The PDK used here is ASAP7 with modified .lib files: the timing, capacitance and power values were changed, while the .lef, .gds and wire RC files are unchanged. All results below are for the modified .lib, and differ from what the original PDK gives.

`config.mk`:
```
export PLATFORM = asap7
export DESIGN_NAME = updown_counter_mod
export DESIGN_NICKNAME = d
export VERILOG_FILES = /design/src/rtl/counter_pkg.sv /design/src/rtl/counter_step.sv /design/src/rtl/updown_counter_mod.sv
export SDC_FILE = /design/constraint.sdc
export NUM_CORES = 1
export LEC_CHECK = 0
export ABC_AREA = 1
export BC_NLDM_LIB_FILES = /design/modified/asap7sc7p5t_AO_RVT_FF_nldm_211120.lib /design/modified/asap7sc7p5t_INVBUF_RVT_FF_nldm_220122.lib /design/modified/asap7sc7p5t_OA_RVT_FF_nldm_211120.lib /design/modified/asap7sc7p5t_SIMPLE_RVT_FF_nldm_211120.lib /design/modified/asap7sc7p5t_SEQ_RVT_FF_nldm_220123.lib
export BUFFER_PORTS_ARGS = -buffer_cell BUFx2_ASAP7_75t_R
export CAP_MARGIN = 20
export CORE_ASPECT_RATIO = 0.75
export CORE_MARGIN = 1
export CORE_UTILIZATION = 58
export CORNER = BC
export CTS_CLUSTER_SIZE = 10
export DETAILED_ROUTE_END_ITERATION = 10
export PLACE_DENSITY = 0.94
export SLEW_MARGIN = 5
export SYNTH_ARGS = -nofsm -noshare
export SYNTH_HDL_FRONTEND = slang
export SYNTH_SLANG_ARGS = --single-unit
```
`constraint.sdc`:
```
# times in ps, capacitances in fF
create_clock -name CLK -period 360 [get_ports CLK]
set_input_delay 72 -clock CLK [delete_from_list [all_inputs] [get_ports CLK]]
set_output_delay 72 -clock CLK [all_outputs]
set_load 3 [all_outputs]
```
`src/rtl/counter_pkg.sv`:
```
// Shared types and constants for the parametrised up/down counter.
package counter_pkg;

  typedef enum logic [1:0] {
    M_WRAP    = 2'd0,
    M_SAT     = 2'd1,
    M_BOUNCE  = 2'd2,
    M_ONESHOT = 2'd3
  } mode_t;

  typedef enum logic {
    ST_RUN  = 1'b0,
    ST_DONE = 1'b1
  } state_t;

  localparam logic DIR_UP   = 1'b0;
  localparam logic DIR_DOWN = 1'b1;

endpackage

```
`src/rtl/counter_step.sv`:
```
// Combinational next-value and boundary unit for one enabled counter step.
module counter_step
  import counter_pkg::*;
#(
  parameter int unsigned BIT_WIDTH = 4
) (
  input  logic [BIT_WIDTH-1:0] count,
  input  logic [BIT_WIDTH-1:0] limit,
  input  logic                 dir,
  input  mode_t                mode,
  output logic [BIT_WIDTH-1:0] next_count,
  output logic                 next_dir,
  output logic                 hit_tc,
  output logic                 wrap_evt,
  output logic                 oneshot_end
);

  logic [BIT_WIDTH-1:0] term;

  // Terminal value for the current direction.
  assign term = (dir == DIR_DOWN) ? '0 : limit;

  // Work out the result of one step; the clamp case has priority over mode behaviour.
  always_comb begin
    next_count  = count;
    next_dir    = dir;
    hit_tc      = 1'b0;
    wrap_evt    = 1'b0;
    oneshot_end = 1'b0;
    if (count > limit) begin
      // Limit was lowered below the current count.
      next_count = limit;
      hit_tc     = 1'b1;
    end else if (count != term) begin
      next_count = (dir == DIR_DOWN) ? count - BIT_WIDTH'(1) : count + BIT_WIDTH'(1);
      hit_tc     = (next_count == term);
    end else begin
      unique case (mode)
        M_WRAP: begin
          next_count = (dir == DIR_DOWN) ? limit : '0;
          wrap_evt   = 1'b1;
        end
        M_SAT: begin
          next_count = count;
        end
        M_BOUNCE: begin
          next_dir = ~dir;
          wrap_evt = 1'b1;
          // With limit 0 there is nowhere to bounce to; count stays at 0.
          if (limit == '0) begin
            next_count = '0;
          end else begin
            next_count = (dir == DIR_DOWN) ? BIT_WIDTH'(1) : limit - BIT_WIDTH'(1);
          end
        end
        M_ONESHOT: begin
          oneshot_end = 1'b1;
        end
        default: begin
          next_count = count;
        end
      endcase
    end
  end

endmodule

```
`src/rtl/updown_counter_mod.sv`:
```
// Parametrised load/direction counter with modulo limit, run modes, terminal-count
// pulse and a saturating wrap-event counter.
module updown_counter_mod
  import counter_pkg::*;
#(
  parameter int unsigned BIT_WIDTH = 4,
  parameter int unsigned WRAP_W    = 8
) (
  input  logic                 CLK,
  input  logic                 reset,
  input  logic                 en,
  input  logic                 chnge,
  input  logic                 load_en,
  input  logic [BIT_WIDTH-1:0] load,
  input  logic [BIT_WIDTH-1:0] limit,
  input  logic [1:0]           mode,
  output logic [BIT_WIDTH-1:0] count,
  output logic                 dir,
  output logic                 tc,
  output logic                 done,
  output logic [WRAP_W-1:0]    wraps
);

  logic [BIT_WIDTH-1:0] count_q, count_d;
  logic                 dir_q, dir_d;
  logic                 tc_q, tc_d;
  state_t               state_q, state_d;
  logic [WRAP_W-1:0]    wraps_q, wraps_d;

  mode_t                mode_in;
  logic [BIT_WIDTH-1:0] step_count;
  logic                 step_dir;
  logic                 step_tc;
  logic                 step_wrap;
  logic                 step_end;

  assign mode_in = mode_t'(mode);

  // The step unit sees the registered direction, so a chnge edge takes effect one step later.
  counter_step #(
    .BIT_WIDTH (BIT_WIDTH)
  ) u_step (
    .count       (count_q),
    .limit       (limit),
    .dir         (dir_q),
    .mode        (mode_in),
    .next_count  (step_count),
    .next_dir    (step_dir),
    .hit_tc      (step_tc),
    .wrap_evt    (step_wrap),
    .oneshot_end (step_end)
  );

  // Next-state: load beats step beats hold (reset is applied in the register block).
  always_comb begin
    count_d = count_q;
    dir_d   = dir_q;
    tc_d    = 1'b0;
    state_d = state_q;
    wraps_d = wraps_q;
    if (load_en) begin
      count_d = (load > limit) ? limit : load;
      dir_d   = chnge;
      state_d = ST_RUN;
    end else if (state_q == ST_RUN) begin
      // Bounce owns its direction; the other modes track chnge every cycle.
      if (mode_in != M_BOUNCE) begin
        dir_d = chnge;
      end
      if (en) begin
        count_d = step_count;
        tc_d    = step_tc;
        if (mode_in == M_BOUNCE) begin
          dir_d = step_dir;
        end
        if (step_wrap && (wraps_q != '1)) begin
          wraps_d = wraps_q + WRAP_W'(1);
        end
        if (step_end) begin
          state_d = ST_DONE;
        end
      end
    end
  end

  // State registers with synchronous active-high reset.
  always_ff @(posedge CLK) begin
    if (reset) begin
      count_q <= '0;
      dir_q   <= chnge;
      tc_q    <= 1'b0;
      state_q <= ST_RUN;
      wraps_q <= '0;
    end else begin
      count_q <= count_d;
      dir_q   <= dir_d;
      tc_q    <= tc_d;
      state_q <= state_d;
      wraps_q <= wraps_d;
    end
  end

  assign count = count_q;
  assign dir   = dir_q;
  assign tc    = tc_q;
  assign done  = (state_q == ST_DONE);
  assign wraps = wraps_q;

endmodule

```
`asap7_excerpts/config.mk`:
```
# Excerpt of asap7/config.mk
# The design's config.mk overrides what is set with ?=.
export DONT_USE_CELLS          = *x1p*_ASAP7* *xp*_ASAP7*
export DONT_USE_CELLS          += SDF* ICG*
export IO_PLACER_H             ?= M4
export IO_PLACER_V             ?= M5
export MIN_ROUTING_LAYER       ?= M2
export MIN_CLK_ROUTING_LAYER   ?= M4
export MAX_ROUTING_LAYER       ?= M7
```
`asap7_excerpts/tech.lef`:
```
# Excerpt of asap7/lef/asap7_tech_1x_201209.lef
LAYER M2
  TYPE ROUTING ;
  DIRECTION HORIZONTAL ;
  WIDTH 0.018 ;
  PITCH 0.045 0.036 ;
END M2
LAYER M3
  TYPE ROUTING ;
  DIRECTION VERTICAL ;
  PITCH 0.036 ;
  WIDTH 0.018 ;
END M3
LAYER M4
  TYPE ROUTING ;
  DIRECTION HORIZONTAL ;
  PITCH 0.048 ;
  WIDTH 0.024 ;
END M4
LAYER M5
  TYPE ROUTING ;
  DIRECTION VERTICAL ;
  PITCH 0.048 ;
  WIDTH 0.024 ;
END M5
LAYER M6
  TYPE ROUTING ;
  DIRECTION HORIZONTAL ;
  PITCH 0.064 ;
  WIDTH 0.032 ;
END M6
LAYER M7
  TYPE ROUTING ;
  DIRECTION VERTICAL ;
  PITCH 0.064 ;
  WIDTH 0.032 ;
  TYPE ROUTING ;
  DIRECTION VERTICAL ;
END M7
# Excerpt of asap7/lef/asap7sc7p5t_28_R_1x_220121a.lef
SITE asap7sc7p5t
  CLASS CORE ;
  SIZE 0.054 BY 0.270 ;
END asap7sc7p5t
```
`asap7_excerpts/setRC.tcl`:
```
# Excerpt of asap7/setRC.tcl
# Resistance in kohm and capacitance in fF, per um of wire. Final timing uses extracted values instead.
set_layer_rc -layer M2 -resistance 4.62311E-02 -capacitance 1.84542E-01
set_layer_rc -layer M3 -resistance 3.63251E-02 -capacitance 1.53955E-01
set_layer_rc -layer M4 -resistance 2.03083E-02 -capacitance 1.89434E-01
set_layer_rc -layer M5 -resistance 1.93005E-02 -capacitance 1.71593E-01
set_layer_rc -layer M6 -resistance 1.18619E-02 -capacitance 1.76146E-01
set_layer_rc -layer M7 -resistance 1.25311E-02 -capacitance 1.47030E-01
set_wire_rc -signal -resistance 3.23151E-02 -capacitance 1.73323E-01
set_wire_rc -clock -resistance 5.13971E-02 -capacitance 1.44549E-01
```
`asap7_excerpts/modified/cells.lib`:
```
/* modified .lib: these are not the original PDK's values */
/* An excerpt, not the whole library; the values are the modified ones that the flow read. It holds,
   for a selection of cell families, the type with the most instances after synthesis of run 1. It
   also covers part of the worst setup path after layout of run 1. Delay tables are given for some
   arcs of that path, cut to the rows and columns near its slews and loads. Of an arc's conditions,
   only those that set its delay on the path are kept. Further tables are examples, with their first
   few index points only. Units and nominal conditions, the same in each file, are given once. Other
   cells, attributes and tables are omitted. */
/* /design/modified/asap7sc7p5t_AO_RVT_FF_nldm_211120.lib (modified) */
library (asap7sc7p5t_AO_RVT_FF_nldm_211120) {
  delay_model : table_lookup;
  capacitive_load_unit (1,ff);
  leakage_power_unit : "1pW";
  time_unit : "1ps";
  voltage_unit : "1V";
  nom_voltage : 0.77;
  lu_table_template (delay_template_7x7_x1) {
    variable_1 : input_net_transition;
    variable_2 : total_output_net_capacitance;
  }
  power_lut_template (power_template_7x7_x1) {
    variable_1 : input_transition_time;
    variable_2 : total_output_net_capacitance;
  }
  cell (AOI21x1_ASAP7_75t_R) {
    area : 0.11664;
    leakage_power () {
      value : 181.783;
    }
    pin (Y) {
      direction : output;
      function : "(!A1 * !B) + (!A2 * !B)";
      timing () {
        related_pin : "A2";
        timing_sense : negative_unate;
        timing_type : combinational;
        cell_fall (delay_template_7x7_x1) {
          index_1 ("10, 20");
          index_2 ("0.36, 0.72");
          values ( \
            "7.49122, 8.52283", \
            "8.95279, 10.1561" \
          );
        }
      }
      internal_power () {
        related_pin : "B";
        when : "(!A1 * !A2)";
        rise_power (power_template_7x7_x1) {
          index_1 ("5, 10, 20");
          index_2 ("0.36, 0.72, 1.44");
          values ( \
            "0.282576, 0.286736, 0.29106", \
            "0.277821, 0.280129, 0.2842", \
            "0.281514, 0.282339, 0.283821" \
          );
        }
      }
    }
    pin (A1) {
      direction : input;
      capacitance : 0.991832;
    }
    pin (A2) {
      direction : input;
      capacitance : 0.871816;
    }
    pin (B) {
      direction : input;
      capacitance : 0.993296;
    }
  }
}
/* /design/modified/asap7sc7p5t_INVBUF_RVT_FF_nldm_220122.lib (modified) */
library (asap7sc7p5t_INVBUF_RVT_FF_nldm_211120) {
  lu_table_template (delay_template_7x7_x1) {
    variable_1 : input_net_transition;
    variable_2 : total_output_net_capacitance;
  }
  cell (BUFx6f_ASAP7_75t_R) {
    area : 0.1458;
    leakage_power () {
      value : 558.39;
    }
    pin (Y) {
      direction : output;
      function : "A";
      timing () {
        related_pin : "A";
        timing_sense : positive_unate;
        timing_type : combinational;
        cell_rise (delay_template_7x7_x1) {
          index_1 ("5, 10, 20");
          index_2 ("2.88, 5.76");
          values ( \
            "19.1171, 22.0219", \
            "21.8114, 24.7015", \
            "26.1466, 29.0702" \
          );
        }
      }
    }
    pin (A) {
      direction : input;
      capacitance : 1.2665;
    }
  }
  cell (INVx1_ASAP7_75t_R) {
    area : 0.04374;
    leakage_power () {
      value : 47.9458;
    }
    pin (Y) {
      direction : output;
      function : "!A";
      timing () {
        related_pin : "A";
        timing_sense : negative_unate;
        timing_type : combinational;
        cell_rise (delay_template_7x7_x1) {
          index_1 ("5, 10, 20");
          index_2 ("0.72, 1.44");
          values ( \
            "7.77357, 10.7294", \
            "9.98574, 13.2463", \
            "13.1164, 17.4474" \
          );
        }
      }
    }
    pin (A) {
      direction : input;
      capacitance : 0.451253;
    }
  }
}
/* /design/modified/asap7sc7p5t_OA_RVT_FF_nldm_211120.lib (modified) */
library (asap7sc7p5t_OA_RVT_FF_nldm_211120) {
  lu_table_template (delay_template_7x7_x1) {
    variable_1 : input_net_transition;
    variable_2 : total_output_net_capacitance;
  }
  power_lut_template (power_template_7x7_x1) {
    variable_1 : input_transition_time;
    variable_2 : total_output_net_capacitance;
  }
  cell (OAI21x1_ASAP7_75t_R) {
    area : 0.11664;
    leakage_power () {
      value : 189.559;
    }
    pin (Y) {
      direction : output;
      function : "(!A1 * !A2) + (!B)";
      timing () {
        related_pin : "A1";
        timing_sense : negative_unate;
        timing_type : combinational;
        cell_rise (delay_template_7x7_x1) {
          index_1 ("10, 20");
          index_2 ("0.72, 1.44");
          values ( \
            "10.0425, 12.1169", \
            "12.8061, 15.372" \
          );
        }
      }
      timing () {
        related_pin : "B";
        timing_sense : negative_unate;
        timing_type : combinational;
        when : "(!A1 * A2)";
        cell_rise (delay_template_7x7_x1) {
          index_1 ("10, 20, 40");
          index_2 ("0.72, 1.44");
          values ( \
            "6.3474, 7.78525", \
            "8.26013, 10.2159", \
            "10.8565, 13.516" \
          );
        }
      }
      internal_power () {
        related_pin : "B";
        when : "(!A1 * A2)";
        rise_power (power_template_7x7_x1) {
          index_1 ("5, 10, 20");
          index_2 ("0.72, 1.44, 2.88");
          values ( \
            "0.394531, 0.40216, 0.41277", \
            "0.385392, 0.389995, 0.399722", \
            "0.385501, 0.388994, 0.392634" \
          );
        }
      }
    }
    pin (A1) {
      direction : input;
      capacitance : 1.00376;
    }
    pin (A2) {
      direction : input;
      capacitance : 0.873925;
    }
    pin (B) {
      direction : input;
      capacitance : 1.1169;
    }
  }
}
/* /design/modified/asap7sc7p5t_SIMPLE_RVT_FF_nldm_211120.lib (modified) */
library (asap7sc7p5t_SIMPLE_RVT_FF_nldm_250407) {
  lu_table_template (delay_template_7x7) {
    variable_1 : input_net_transition;
    variable_2 : total_output_net_capacitance;
  }
  cell (AND3x1_ASAP7_75t_R) {
    area : 0.08748;
    cell_leakage_power : 78.0236;
    leakage_power () {
      value : 78.0236;
    }
    pin (Y) {
      direction : output;
      function : "(A * B * C)";
      timing () {
        related_pin : "C";
        timing_sense : positive_unate;
        timing_type : combinational;
        cell_fall (delay_template_7x7) {
          index_1 ("40, 80, 160");
          index_2 ("0.72, 1.44");
          values ( \
            "31.0141, 34.1995", \
            "39.5686, 42.952", \
            "51.4287, 55.1747" \
          );
        }
      }
    }
    pin (A) {
      direction : input;
      capacitance : 0.607589;
    }
    pin (B) {
      direction : input;
      capacitance : 0.569576;
    }
    pin (C) {
      direction : input;
      capacitance : 0.600238;
    }
  }
  cell (FAx1_ASAP7_75t_R) {
    area : 0.20412;
    cell_leakage_power : 257.411;
    leakage_power () {
      value : 257.411;
    }
    pin (CON) {
      direction : output;
      function : "(!A * !B) + (!A * !CI) + (!B * !CI)";
    }
    pin (SN) {
      direction : output;
      function : "(A * B * !CI) + (A * !B * CI) + (!A * B * CI) + (!A * !B * !CI)";
      timing () {
        related_pin : "A";
        timing_sense : non_unate;
        timing_type : combinational;
        cell_fall (delay_template_7x7) {
          index_1 ("40, 80, 160");
          index_2 ("0.72, 1.44, 2.88");
          values ( \
            "70.5813, 90.1401, 127.828", \
            "83.5195, 104.808, 144.482", \
            "101.866, 126.259, 171.046" \
          );
        }
      }
    }
    pin (A) {
      direction : input;
      capacitance : 1.51203;
    }
    pin (B) {
      direction : input;
      capacitance : 1.65907;
    }
    pin (CI) {
      direction : input;
      capacitance : 1.22195;
    }
  }
  cell (NAND2x1_ASAP7_75t_R) {
    area : 0.08748;
    cell_leakage_power : 89.0878;
    leakage_power () {
      value : 89.0878;
    }
    pin (Y) {
      direction : output;
      function : "(!A) + (!B)";
      timing () {
        related_pin : "A";
        timing_sense : negative_unate;
        timing_type : combinational;
        cell_rise (delay_template_7x7) {
          index_1 ("5, 10, 20");
          index_2 ("0.72, 1.44");
          values ( \
            "10.3141, 12.9771", \
            "12.494, 15.1729", \
            "16.3514, 19.5389" \
          );
        }
      }
    }
    pin (A) {
      direction : input;
      capacitance : 1.08977;
    }
    pin (B) {
      direction : input;
      capacitance : 1.09136;
    }
  }
  cell (NOR2x1_ASAP7_75t_R) {
    area : 0.08748;
    cell_leakage_power : 102.297;
    leakage_power () {
      value : 102.297;
    }
    pin (Y) {
      direction : output;
      function : "(!A * !B)";
    }
    pin (A) {
      direction : input;
      capacitance : 0.729925;
    }
    pin (B) {
      direction : input;
      capacitance : 0.739807;
    }
  }
  cell (NOR3x1_ASAP7_75t_R) {
    area : 0.16038;
    pin (Y) {
      direction : output;
      function : "(!A * !B * !C)";
      timing () {
        related_pin : "B";
        timing_sense : negative_unate;
        timing_type : combinational;
        cell_fall (delay_template_7x7) {
          index_1 ("5, 10, 20");
          index_2 ("0.72, 1.44, 2.88");
          values ( \
            "14.7111, 17.8591, 23.9389", \
            "17.2392, 20.4223, 26.5695", \
            "21.7205, 25.4926, 31.9737" \
          );
        }
      }
    }
    pin (A) {
      direction : input;
      capacitance : 0.961604;
    }
    pin (B) {
      direction : input;
      capacitance : 0.935648;
    }
    pin (C) {
      direction : input;
      capacitance : 0.909324;
    }
  }
  cell (OR4x1_ASAP7_75t_R) {
    area : 0.10206;
    cell_leakage_power : 138.629;
    leakage_power () {
      value : 138.629;
    }
    pin (Y) {
      direction : output;
      function : "(A) + (B) + (C) + (D)";
      timing () {
        related_pin : "A";
        timing_sense : positive_unate;
        timing_type : combinational;
        cell_rise (delay_template_7x7) {
          index_1 ("5, 10, 20");
          index_2 ("0.72, 1.44");
          values ( \
            "20.4403, 24.6606", \
            "23.3608, 27.5863", \
            "27.3867, 31.6964" \
          );
        }
      }
    }
    pin (A) {
      direction : input;
      capacitance : 0.650361;
    }
    pin (B) {
      direction : input;
      capacitance : 0.607509;
    }
    pin (C) {
      direction : input;
      capacitance : 0.606211;
    }
    pin (D) {
      direction : input;
      capacitance : 0.624139;
    }
  }
  cell (XOR2x2_ASAP7_75t_R) {
    area : 0.16038;
    cell_leakage_power : 239.734;
    leakage_power () {
      value : 239.734;
    }
    pin (Y) {
      direction : output;
      function : "(A * !B) + (!A * B)";
      timing () {
        related_pin : "A";
        timing_sense : non_unate;
        timing_type : combinational;
        cell_rise (delay_template_7x7) {
          index_1 ("5, 10");
          index_2 ("1.44, 2.88, 5.76");
          values ( \
            "33.3287, 37.0587, 43.4084", \
            "35.4458, 39.1818, 45.5302" \
          );
        }
      }
    }
    pin (A) {
      direction : input;
      capacitance : 1.00578;
    }
    pin (B) {
      direction : input;
      capacitance : 1.09256;
    }
  }
}
/* /design/modified/asap7sc7p5t_SEQ_RVT_FF_nldm_220123.lib (modified) */
library (asap7sc7p5t_SEQ_RVT_FF_nldm_220123) {
  lu_table_template (delay_template_7x7) {
    variable_1 : input_net_transition;
    variable_2 : total_output_net_capacitance;
  }
  power_lut_template (passive_power_template_7x1) {
    variable_1 : input_transition_time;
  }
  cell (DFFHQNx1_ASAP7_75t_R) {
    area : 0.2916;
    leakage_power () {
      value : 269.749;
    }
    pin (QN) {
      direction : output;
      function : "IQN";
      timing () {
        related_pin : "CLK";
        timing_sense : non_unate;
        timing_type : rising_edge;
        cell_rise (delay_template_7x7) {
          index_1 ("10, 20, 40");
          index_2 ("2.88, 5.76, 11.52");
          values ( \
            "68.7526, 83.0065, 107.922", \
            "72.8063, 87.0305, 111.923", \
            "78.5939, 92.8164, 117.709" \
          );
        }
      }
    }
    pin (CLK) {
      direction : input;
      capacitance : 0.438488;
      internal_power () {
        when : "(!D * !QN)";
        fall_power (passive_power_template_7x1) {
          index_1 ("5, 10, 20");
          values ( \
            "0.401466, 0.398225, 0.395341" \
          );
        }
      }
    }
    pin (D) {
      direction : input;
      capacitance : 0.521934;
    }
    ff (IQN,IQNN) {
      clocked_on : "CLK";
      next_state : "!D";
    }
  }
}
```
(results with the modified .lib)
# Use of the excerpt's cells after synthesis of run 1
# synth_cell_usage
cell_type	count	area_um2
OAI21x1	32	3.732
INVx1	31	1.356
AOI21x1	26	3.033
NAND2x1	25	2.187
NOR2x1	16	1.400
DFFHQNx1	15	4.374
XOR2x2	6	0.962
AND3x1	5	0.437
NOR3x1	3	0.481
BUFx6f	3	0.437
FAx1	1	0.204
OR4x1	1	0.102
types not in the excerpt (17)	60	7.159
total	224	25.865

# Cell delays on the worst setup path of the routed design of run 1
# Extracted parasitics: loads include the wires, and delays are computed at the effective capacitance, not at the whole load.
# layout_path_start
path_type	reg-to-reg
launch_clk_at_ps	56.9
# layout_arcs
cell_type	pins	edge_in_out	wire_delay_in_ps	input_transition_ps	fanout	load_cap_fF	arc_delay_ps	out_arrival_ps
DFFHQNx1	CLK to QN	rise to rise	0.0	34.7	6	7.13	97.1	154.0
FAx1	A to SN	rise to fall	0.3	79.6	3	2.69	138.7	292.9
AND3x1	C to Y	fall to fall	0.2	119.2	1	1.06	47.0	340.2
OAI21x1	A1 to Y	fall to rise	0.0	15.6	1	0.98	12.4	352.7
NOR3x1	B to Y	rise to fall	0.1	17.0	1	1.18	22.7	375.4
OAI21x1	B to Y	fall to rise	0.1	31.0	1	0.91	10.3	385.8
AOI21x1	A2 to Y	rise to fall	0.1	15.8	1	0.57	9.0	394.9
# layout_capture
arrival_time_ps	394.9
required_time_ps	418.2
path_slack_ps	23.3

(results with the modified .lib)
==> results of run 1 <==
cell families (layout without fill, tap and decap cells):
group	count (synthesis)	after routing	share of synthesized area
AO/OA/AOI/OAI	87	87	0.396
XOR/XNOR	6	6	0.0372
adder cells (fa/ha/maj)	1	1	0.00789
buffers and inverters	48	77	0.117
flip-flops	15	15	0.169
AND/OR/NAND/NOR	67	67	0.273
path summary, 6_finish.rpt:
kind                         start                    end  slack [ps]  cells past startpoint
max          count[1]$_SDFFE_PP0P_          tc$_SDFF_PP0_          23                      6
min                          reset  wraps[3]$_SDFFE_PP0P_          41                      2
max reg2reg  count[1]$_SDFFE_PP0P_          tc$_SDFF_PP0_          23                      6
min reg2reg  wraps[7]$_SDFFE_PP0P_  wraps[7]$_SDFFE_PP0P_          57                      1
power groups by stage:
stage | sequential [µW] | clock (µW) | combinational (µW)
finish | 40.9 | 28.5 | 104
CTS | 40.8 | 28.9 | 104
global placement | 42.1 | 0 | 103
detailed placement | 42.2 | 0 | 104
global route | 41.1 | 30.8 | 109
floorplan | 41.7 | 0 | 91.1
cell usage after synthesis (all sizes together) (4+ instances only):
cell    instances
OAI22           5
INV            37
OA21            7
NAND2          28
NAND3           4
AO21            9
OAI21          32
AOI21          26
XOR2            6
BUF            11
DFFHQN         15
AND3            5
AOI22           5
NOR2           22
cell type report:
cell class | count | share of cell area
Clock buffer | 3 | 0.00758
Clock inverter | 1 | 0.00253
Inverter | 37 | 0.0596
Multi-Input combinational cell | 161 | 0.640
Sequential cell | 15 | 0.152
Tap cell | 42 | 0.0424
Timing Repair Buffer | 36 | 0.0965
state kept, by name, summed over array words and instances (netlist names):
signal,cells
count,4
done,1
tc,1
dir,1
wraps,8
stage by stage:
| step | power, µW | hold slack (ps) | instances |
|---|---|---|---|
| after floorplan | 133 | 50.9 | 224 |
| after global placement | 145 | 52.6 | 291 |
| after detailed placement | 146 | 52.4 | 291 |
| after CTS | 174 | 40.3 | 295 |
| after global routing | 181 | 39.9 | 295 |
| final | 174 | 41.2 | 295 |
cell usage in the layout, fill, tap and decap left out, drive strengths merged:
cell,count
BUF,39
INV,38
OAI21,32
NAND2,28
AOI21,26
NOR2,22
DFFHQN,15
AO21,9
OA21,7
XOR2,6
OAI22,5
AOI22,5
AND3,5
NAND3,4
NOR3,3
AOI211,3
AND2,3
OR4,1
AND4,1
FA,1
critical path, cell delays in order, from the launching register on:
cell                  delay (ps)
DFFHQNx1_ASAP7_75t_R          97
FAx1_ASAP7_75t_R             139
AND3x1_ASAP7_75t_R            47
OAI21x1_ASAP7_75t_R           12
NOR3x1_ASAP7_75t_R            23
OAI21x1_ASAP7_75t_R           10
AOI21x1_ASAP7_75t_R            9
layer usage:
| layer | track usage | vias to the layer above | wire [µm] |
|---|---|---|---|
| M2 | 0.193 | 1053 | 189 |
| M1 | - | 795 | - |
| M4 | 0.0210 | 17 | 54 |
| M5 | 0.0246 | 0 | 17 |
| M6 | 0 | 0 | 0 |
| M3 | 0.145 | 131 | 207 |
| M7 | 0 | - | 0 |
timing repair:
item                       in CTS  in global routing
hold endpoints to repair        0                  0
hold buffers                    0                  0
setup endpoints to repair       0                  1
==> flow_summary.rst, run 1 <==
.. list-table::
   :header-rows: 1

   * - Metric
     - Value
   * - Number of post-CTS setup repair buffers
     - 0
   * - Detailed placer's ending HPWL
     - 397 µm
   * - Master cell of the clock root buffer
     - BUFx2_ASAP7_75t_R
   * - Synth Area per Inst
     - 0.115 µm²
   * - Kind of end point of the critical path
     - flip-flop
   * - TritonCTS clock tree
     - built
   * - Total negative setup slack
     - 0 ps
   * - Number of H-tree levels
     - 1
   * - Drt initial violations
     - 17
   * - Post-placement setup slack
     - 7.96 ps
   * - Residual antenna-violating net count after detailed routing
     - 0
   * - Number of cells upsized or downsized after cts
     - 0
   * - Clock group share of total power
     - 0.164
   * - Final GP Congestion
     - 0.542
   * - Area growth syn-to-layout
     - 11.6%
   * - Drt first pass iters
     - 2
   * - Total CTS buffers
     - 3
   * - Standard-cell row count
     - 21
   * - Crit-path max FO
     - 6
   * - Main flop type after synthesis
     - DFFHQNx1_ASAP7_75t_R
   * - Final Hold Violating Endpoints
     - 0
   * - Fraction of layout cells with a size suffix above 1
     - 0.285
   * - Combinational fraction of design power
     - 0.600
   * - Max-slew violation count
     - 0
   * - Multi-input gate area in the final layout
     - 18.5 µm²
   * - Data required time of the critical path
     - 418 ps
   * - Fin crit period
     - 337 ps
   * - Total Die Area
     - 75.6 µm²
   * - # nets final
     - 270
   * - Count of synthesis-stage warnings from yosys
     - 1
   * - Power density relative to cell area
     - 6010 nW/µm²
   * - Mean routed wirelength per cell
     - 1.59 µm
   * - Clock latency reported for the late side of the worst-skew pair
     - 57 ps
   * - Arrival time worst endpoint
     - 395 ps
   * - Horizontal die dimension
     - 9.71 µm
   * - # diodes
     - 0
   * - Routed wire length
     - 469 µm
   * - Clock slew at the register clock pins of the worst setup and hold paths
     - 35 ps
   * - Total area of sequential cells
     - 4.37 µm²
   * - Cell-internal power
     - 80.3 µW
   * - Async SR Flop Fraction
     - 0
   * - Synth Instances
     - 224
   * - Largest net degree at the start of global routing
     - 16
   * - Number of global-route vias before repair
     - 1771
   * - Setup slack of the critical path after layout
     - 23.3 ps
   * - Starting density of the core
     - 0.595
   * - Final cell utilization of the core
     - 0.664
   * - Number of clock sinks seen by CTS
     - 15
   * - # setup viols final
     - 0
   * - Worst rel slew slack
     - 0.578
   * - Power dissipated by switching net loads
     - 93.2 µW
   * - Final design instance area without fill
     - 28.9 µm²
   * - Crit Path Class
     - reg2reg
   * - Maximum capacitance violations
     - 0
   * - Number of placed I/O pins
     - 30
   * - Sequential power share
     - 0.235
   * - Distinct cell type count after synthesis
     - 29
   * - Net Sw Frac
     - 0.537
   * - Post-Synthesis Cell Area
     - 25.9 µm²
   * - Maximum achievable frequency
     - 2970 MHz
   * - Core region area
     - 43.5 µm²
   * - Library cell with the largest summed area after synthesis
     - DFFHQNx1_ASAP7_75t_R
   * - Post-route clock skew
     - 4.53 ps
   * - Routed vias/inst
     - 6.77
   * - Total nets after synthesis
     - 240
   * - Global-route congestion overflow total
     - 0
   * - First-pass GRT wire length
     - 774 µm
   * - Count of buffers from port buffering
     - 29
   * - CP Launch Type
     - flip-flop
   * - Total GRT Usage
     - 0.0788
   * - Final cycle utilization of the critical path
     - 0.935
   * - Setup repair after global routing missed its margin
     - false
   * - Synth top area share
     - 0.169
   * - Slew at the pin closest to its max-slew limit
     - 135 ps
   * - Result of the run
     - complete, no violations
   * - Maximum count of clock buffers along a single path
     - 2
   * - Area of placed instances
     - 28.6 µm²
   * - Via total after detailed routing
     - 1996
   * - Sequential cell area fraction in the yosys report
     - 0.169
   * - Number of filler cells placed in the layout
     - 214
   * - Biggest area contributors in the synthesized netlist
     - DFFHQNx1_ASAP7_75t_R (17%), OAI21x1_ASAP7_75t_R (14%), AOI21x1_ASAP7_75t_R (12%), NAND2x1_ASAP7_75t_R (8.5%), NOR2x1_ASAP7_75t_R (5.4%)
   * - Floorplan die height
     - 7.78 µm
   * - Static power due to leakage
     - 0.0293 µW
   * - Number of flip-flops and latches in the synthesized netlist
     - 15
   * - VDD IR max
     - 0.00228 V
   * - Hold WC Path Type
     - in2reg
   * - DRC violations left
     - 0
(Power assumes the default switching activity.)
==> inputs of run 2 (changes only) <==
--- a/config.mk
+++ b/config.mk
@@ -13,3 +13,3 @@
 export CORE_MARGIN = 1
-export CORE_UTILIZATION = 58
+export CORE_UTILIZATION = 43
 export CORNER = BC
@@ -17,3 +17,3 @@
 export DETAILED_ROUTE_END_ITERATION = 10
-export PLACE_DENSITY = 0.94
+export PLACE_DENSITY = 0.69
 export SLEW_MARGIN = 5
==> constraint.sdc (replaced) <==
# times in ps, capacitances in fF
create_clock -name CLK -period 360 [get_ports CLK]
set_input_delay 0 -clock CLK [delete_from_list [all_inputs] [get_ports CLK]]
set_output_delay 0 -clock CLK [all_outputs]
set_load 3 [all_outputs]
(results with the modified .lib)
==> run 2 against run 1 <==
Net effect: cell count rose by 7.5%; wire length up 7.7%; highest routed layer unchanged; combinational power up 4%.
==> flow_summary.rst, run 2 (synthesis gave the netlist of run 1 again) <==
.. list-table::
   :header-rows: 1

   * - Metric
     - Value
   * - Clock latency reported for the late side of the worst-skew pair
     - 55 ps
   * - Final Hold Violating Endpoints
     - 0
   * - Max-slew violation count
     - 0
   * - Endpoint of the lowest-slack register-to-register path
     - count[3]$_SDFFE_PP0P_
   * - Kind of cell adding the most delay to the critical path
     - buffers and inverters
   * - Highest metal layer used by the detailed router
     - M5
   * - Global-route congestion overflow total
     - 0
   * - Setup repair after global routing missed its margin
     - false
   * - Horizontal die dimension
     - 11.0 µm
   * - Hold WC Path Type
     - in2reg
   * - Slowest library cell on the worst path
     - DFFHQNx1_ASAP7_75t_R
   * - Hold buffer count at CTS
     - 17
   * - Number of clock sinks seen by CTS
     - 15
   * - Area growth syn-to-layout
     - 16.6%
   * - Starting density of the core
     - 0.448
   * - TritonCTS clock tree
     - built
   * - Routed vias/inst
     - 6.25
   * - Worst rel slew slack
     - 0.621
   * - Largest net degree at the start of global routing
     - 15
   * - Routed wire length
     - 505 µm
   * - Residual antenna-violating net count after detailed routing
     - 0
   * - Number of post-CTS setup repair buffers
     - 0
   * - Crit Path Class
     - reg2reg
   * - Start point of the critical path
     - dir$_DFFE_PP_
   * - CP peak stage delay
     - 78 ps
   * - Floorplan die height
     - 8.72 µm
   * - Result of the run
     - complete, no violations
   * - Drt first pass iters
     - 3
   * - Most common cell after layout, fill and taps aside
     - BUFx2_ASAP7_75t_R
   * - Static power due to leakage
     - 0.0307 µW
   * - Crit-path max FO
     - 13
   * - Kind of end point of the critical path
     - flip-flop
   * - Power density relative to cell area
     - 5830 nW/µm²
   * - Critical path capture point
     - count[3]$_SDFFE_PP0P_
   * - Drt initial violations
     - 28
   * - WL M3
     - 215 µm
   * - Core region area
     - 57.7 µm²
   * - Standard-cell row count
     - 24
   * - Number of placed I/O pins
     - 30
   * - # setup viols final
     - 0
   * - # nets final
     - 286
   * - Data required time of the critical path
     - 407 ps
   * - Total CTS buffers
     - 3
   * - Launch instance of the worst register-to-register path
     - dir$_DFFE_PP_
   * - Buffers & Inverters on Critical Path
     - 4
   * - Number of global-route vias before repair
     - 1873
   * - Total negative setup slack
     - 0 ps
   * - Arrival time worst endpoint
     - 374 ps
   * - Detailed placer's ending HPWL
     - 431 µm
   * - Number of cells upsized or downsized after cts
     - 0
   * - Register-to-Register Path Depth
     - 10
   * - Cell depth of the worst setup path
     - 10
   * - Worst setup slack for register-to-register paths
     - 33 ps
   * - Post-route total power
     - 176 µW
   * - Maximum count of clock buffers along a single path
     - 2
   * - Wl on M2
     - 217 µm
   * - Final cycle utilization of the critical path
     - 0.909
   * - Post-route clock skew
     - 2.92 ps
   * - Clock slew at the register clock pins of the worst setup and hold paths
     - 32 ps
   * - Number of H-tree levels
     - 1
   * - WL M4
     - 55 µm
   * - Fraction of layout cells with a size suffix above 1
     - 0.323
   * - Total Die Area
     - 95.5 µm²
   * - Highest-count cells in the layout ignoring fill and taps
     - BUFx2_ASAP7_75t_R (49), INVx1_ASAP7_75t_R (32), OAI21x1_ASAP7_75t_R (32)
   * - Final GP Congestion
     - 0.540
   * - VDD IR max
     - 0.00125 V
   * - CP Launch Type
     - flip-flop
   * - Maximum capacitance violations
     - 0
   * - Ordered list of cells on the worst path
     - BUFx6f > INVx3 > NAND2x1 > OAI22x1 > XOR2x2 > AOI21x1 > OAI21x1 > BUFx2 > AOI21x1 > BUFx2
   * - Number of cells traversed by the worst hold path
     - 4
   * - Total GRT Usage
     - 0.0693
   * - Master cell of the clock root buffer
     - BUFx2_ASAP7_75t_R
   * - Mean routed wirelength per cell
     - 1.59 µm
   * - Largest register FFs
     - 8
   * - Count of buffers from port buffering
     - 29
   * - Maximum achievable frequency
     - 3060 MHz
   * - DRC violations left
     - 0
   * - # diodes
     - 0
   * - Fin crit period
     - 327 ps
   * - Slew at the pin closest to its max-slew limit
     - 121 ps
   * - First-pass GRT wire length
     - 866 µm
   * - Via total after detailed routing
     - 1982
-- run 2: changes by cell type in the layout (fill, tap and decap cells not counted), sizes merged --
cell	previous run	this run
BUF	39	55
-- run 2: final cells by class --
| cell class | instances | area, µm² |
|---|---|---|
| repair buffers | 52 | 3.94 |
| well taps | 48 | 1.40 |
| clock inverters | 1 | 0.0437 |
| multi-input cells | 161 | 18.5 |
| fillers | 329 | 27.6 |
| inverters | 37 | 1.72 |
| flip-flops and latches | 15 | 4.37 |
| clock buffers | 3 | 0.219 |
-- run 2: worst min-delay path by stage --
stage                     startpoint                    end  slack (ps)
after detailed placement       reset  wraps[2]$_SDFFE_PP0P_          33
after CTS                    mode[1]        done$_SDFF_PP0_           1
after global placement         reset  wraps[2]$_SDFFE_PP0P_          32
after global routing         mode[1]        done$_SDFF_PP0_           3
final                        mode[1]        done$_SDFF_PP0_           2
after floorplan              load_en  count[3]$_SDFFE_PP0P_           3
-- run 2: through the flow --
stage	std cells	hold slack (ps)	setup slack (ps)	cell area, µm²	util
2_1_floorplan	224	3.17	42.6	25.9	-
5_1_grt	317	3.10	21.9	30.2	0.522
3_5_place_dp	296	32.8	42.9	28.7	0.496
4_1_cts	317	1.26	37.2	30.2	0.522
3_3_place_gp	296	32.0	46.1	28.7	0.496
6_report	317	1.63	32.9	30.2	0.522
-- run 2: per-layer routing --
metal  up-vias  GRT usage
M7           -          0
M6           0          0
M5           0     0.0146
M4          21     0.0158
M3         104      0.122
M2        1031      0.183
M1         826          -
-- run 2: report_power, final --
part,internal [µW],switching (µW),leakage (µW)
Clock,7.67,19.1,0.000303
Sequential,36.7,4.08,0.00437
Combinational,38.0,70.3,0.0261
Total,82.4,93.5,0.0307
-- run 2: worst register-to-register path, delay by kind of cell, from the launching register on --
kind | cells | stage delay, ps
buf+inv | 4 | 128
flops | 1 | 78
compound gates | 4 | 56
xor+xnor | 1 | 38
simple gates | 1 | 19
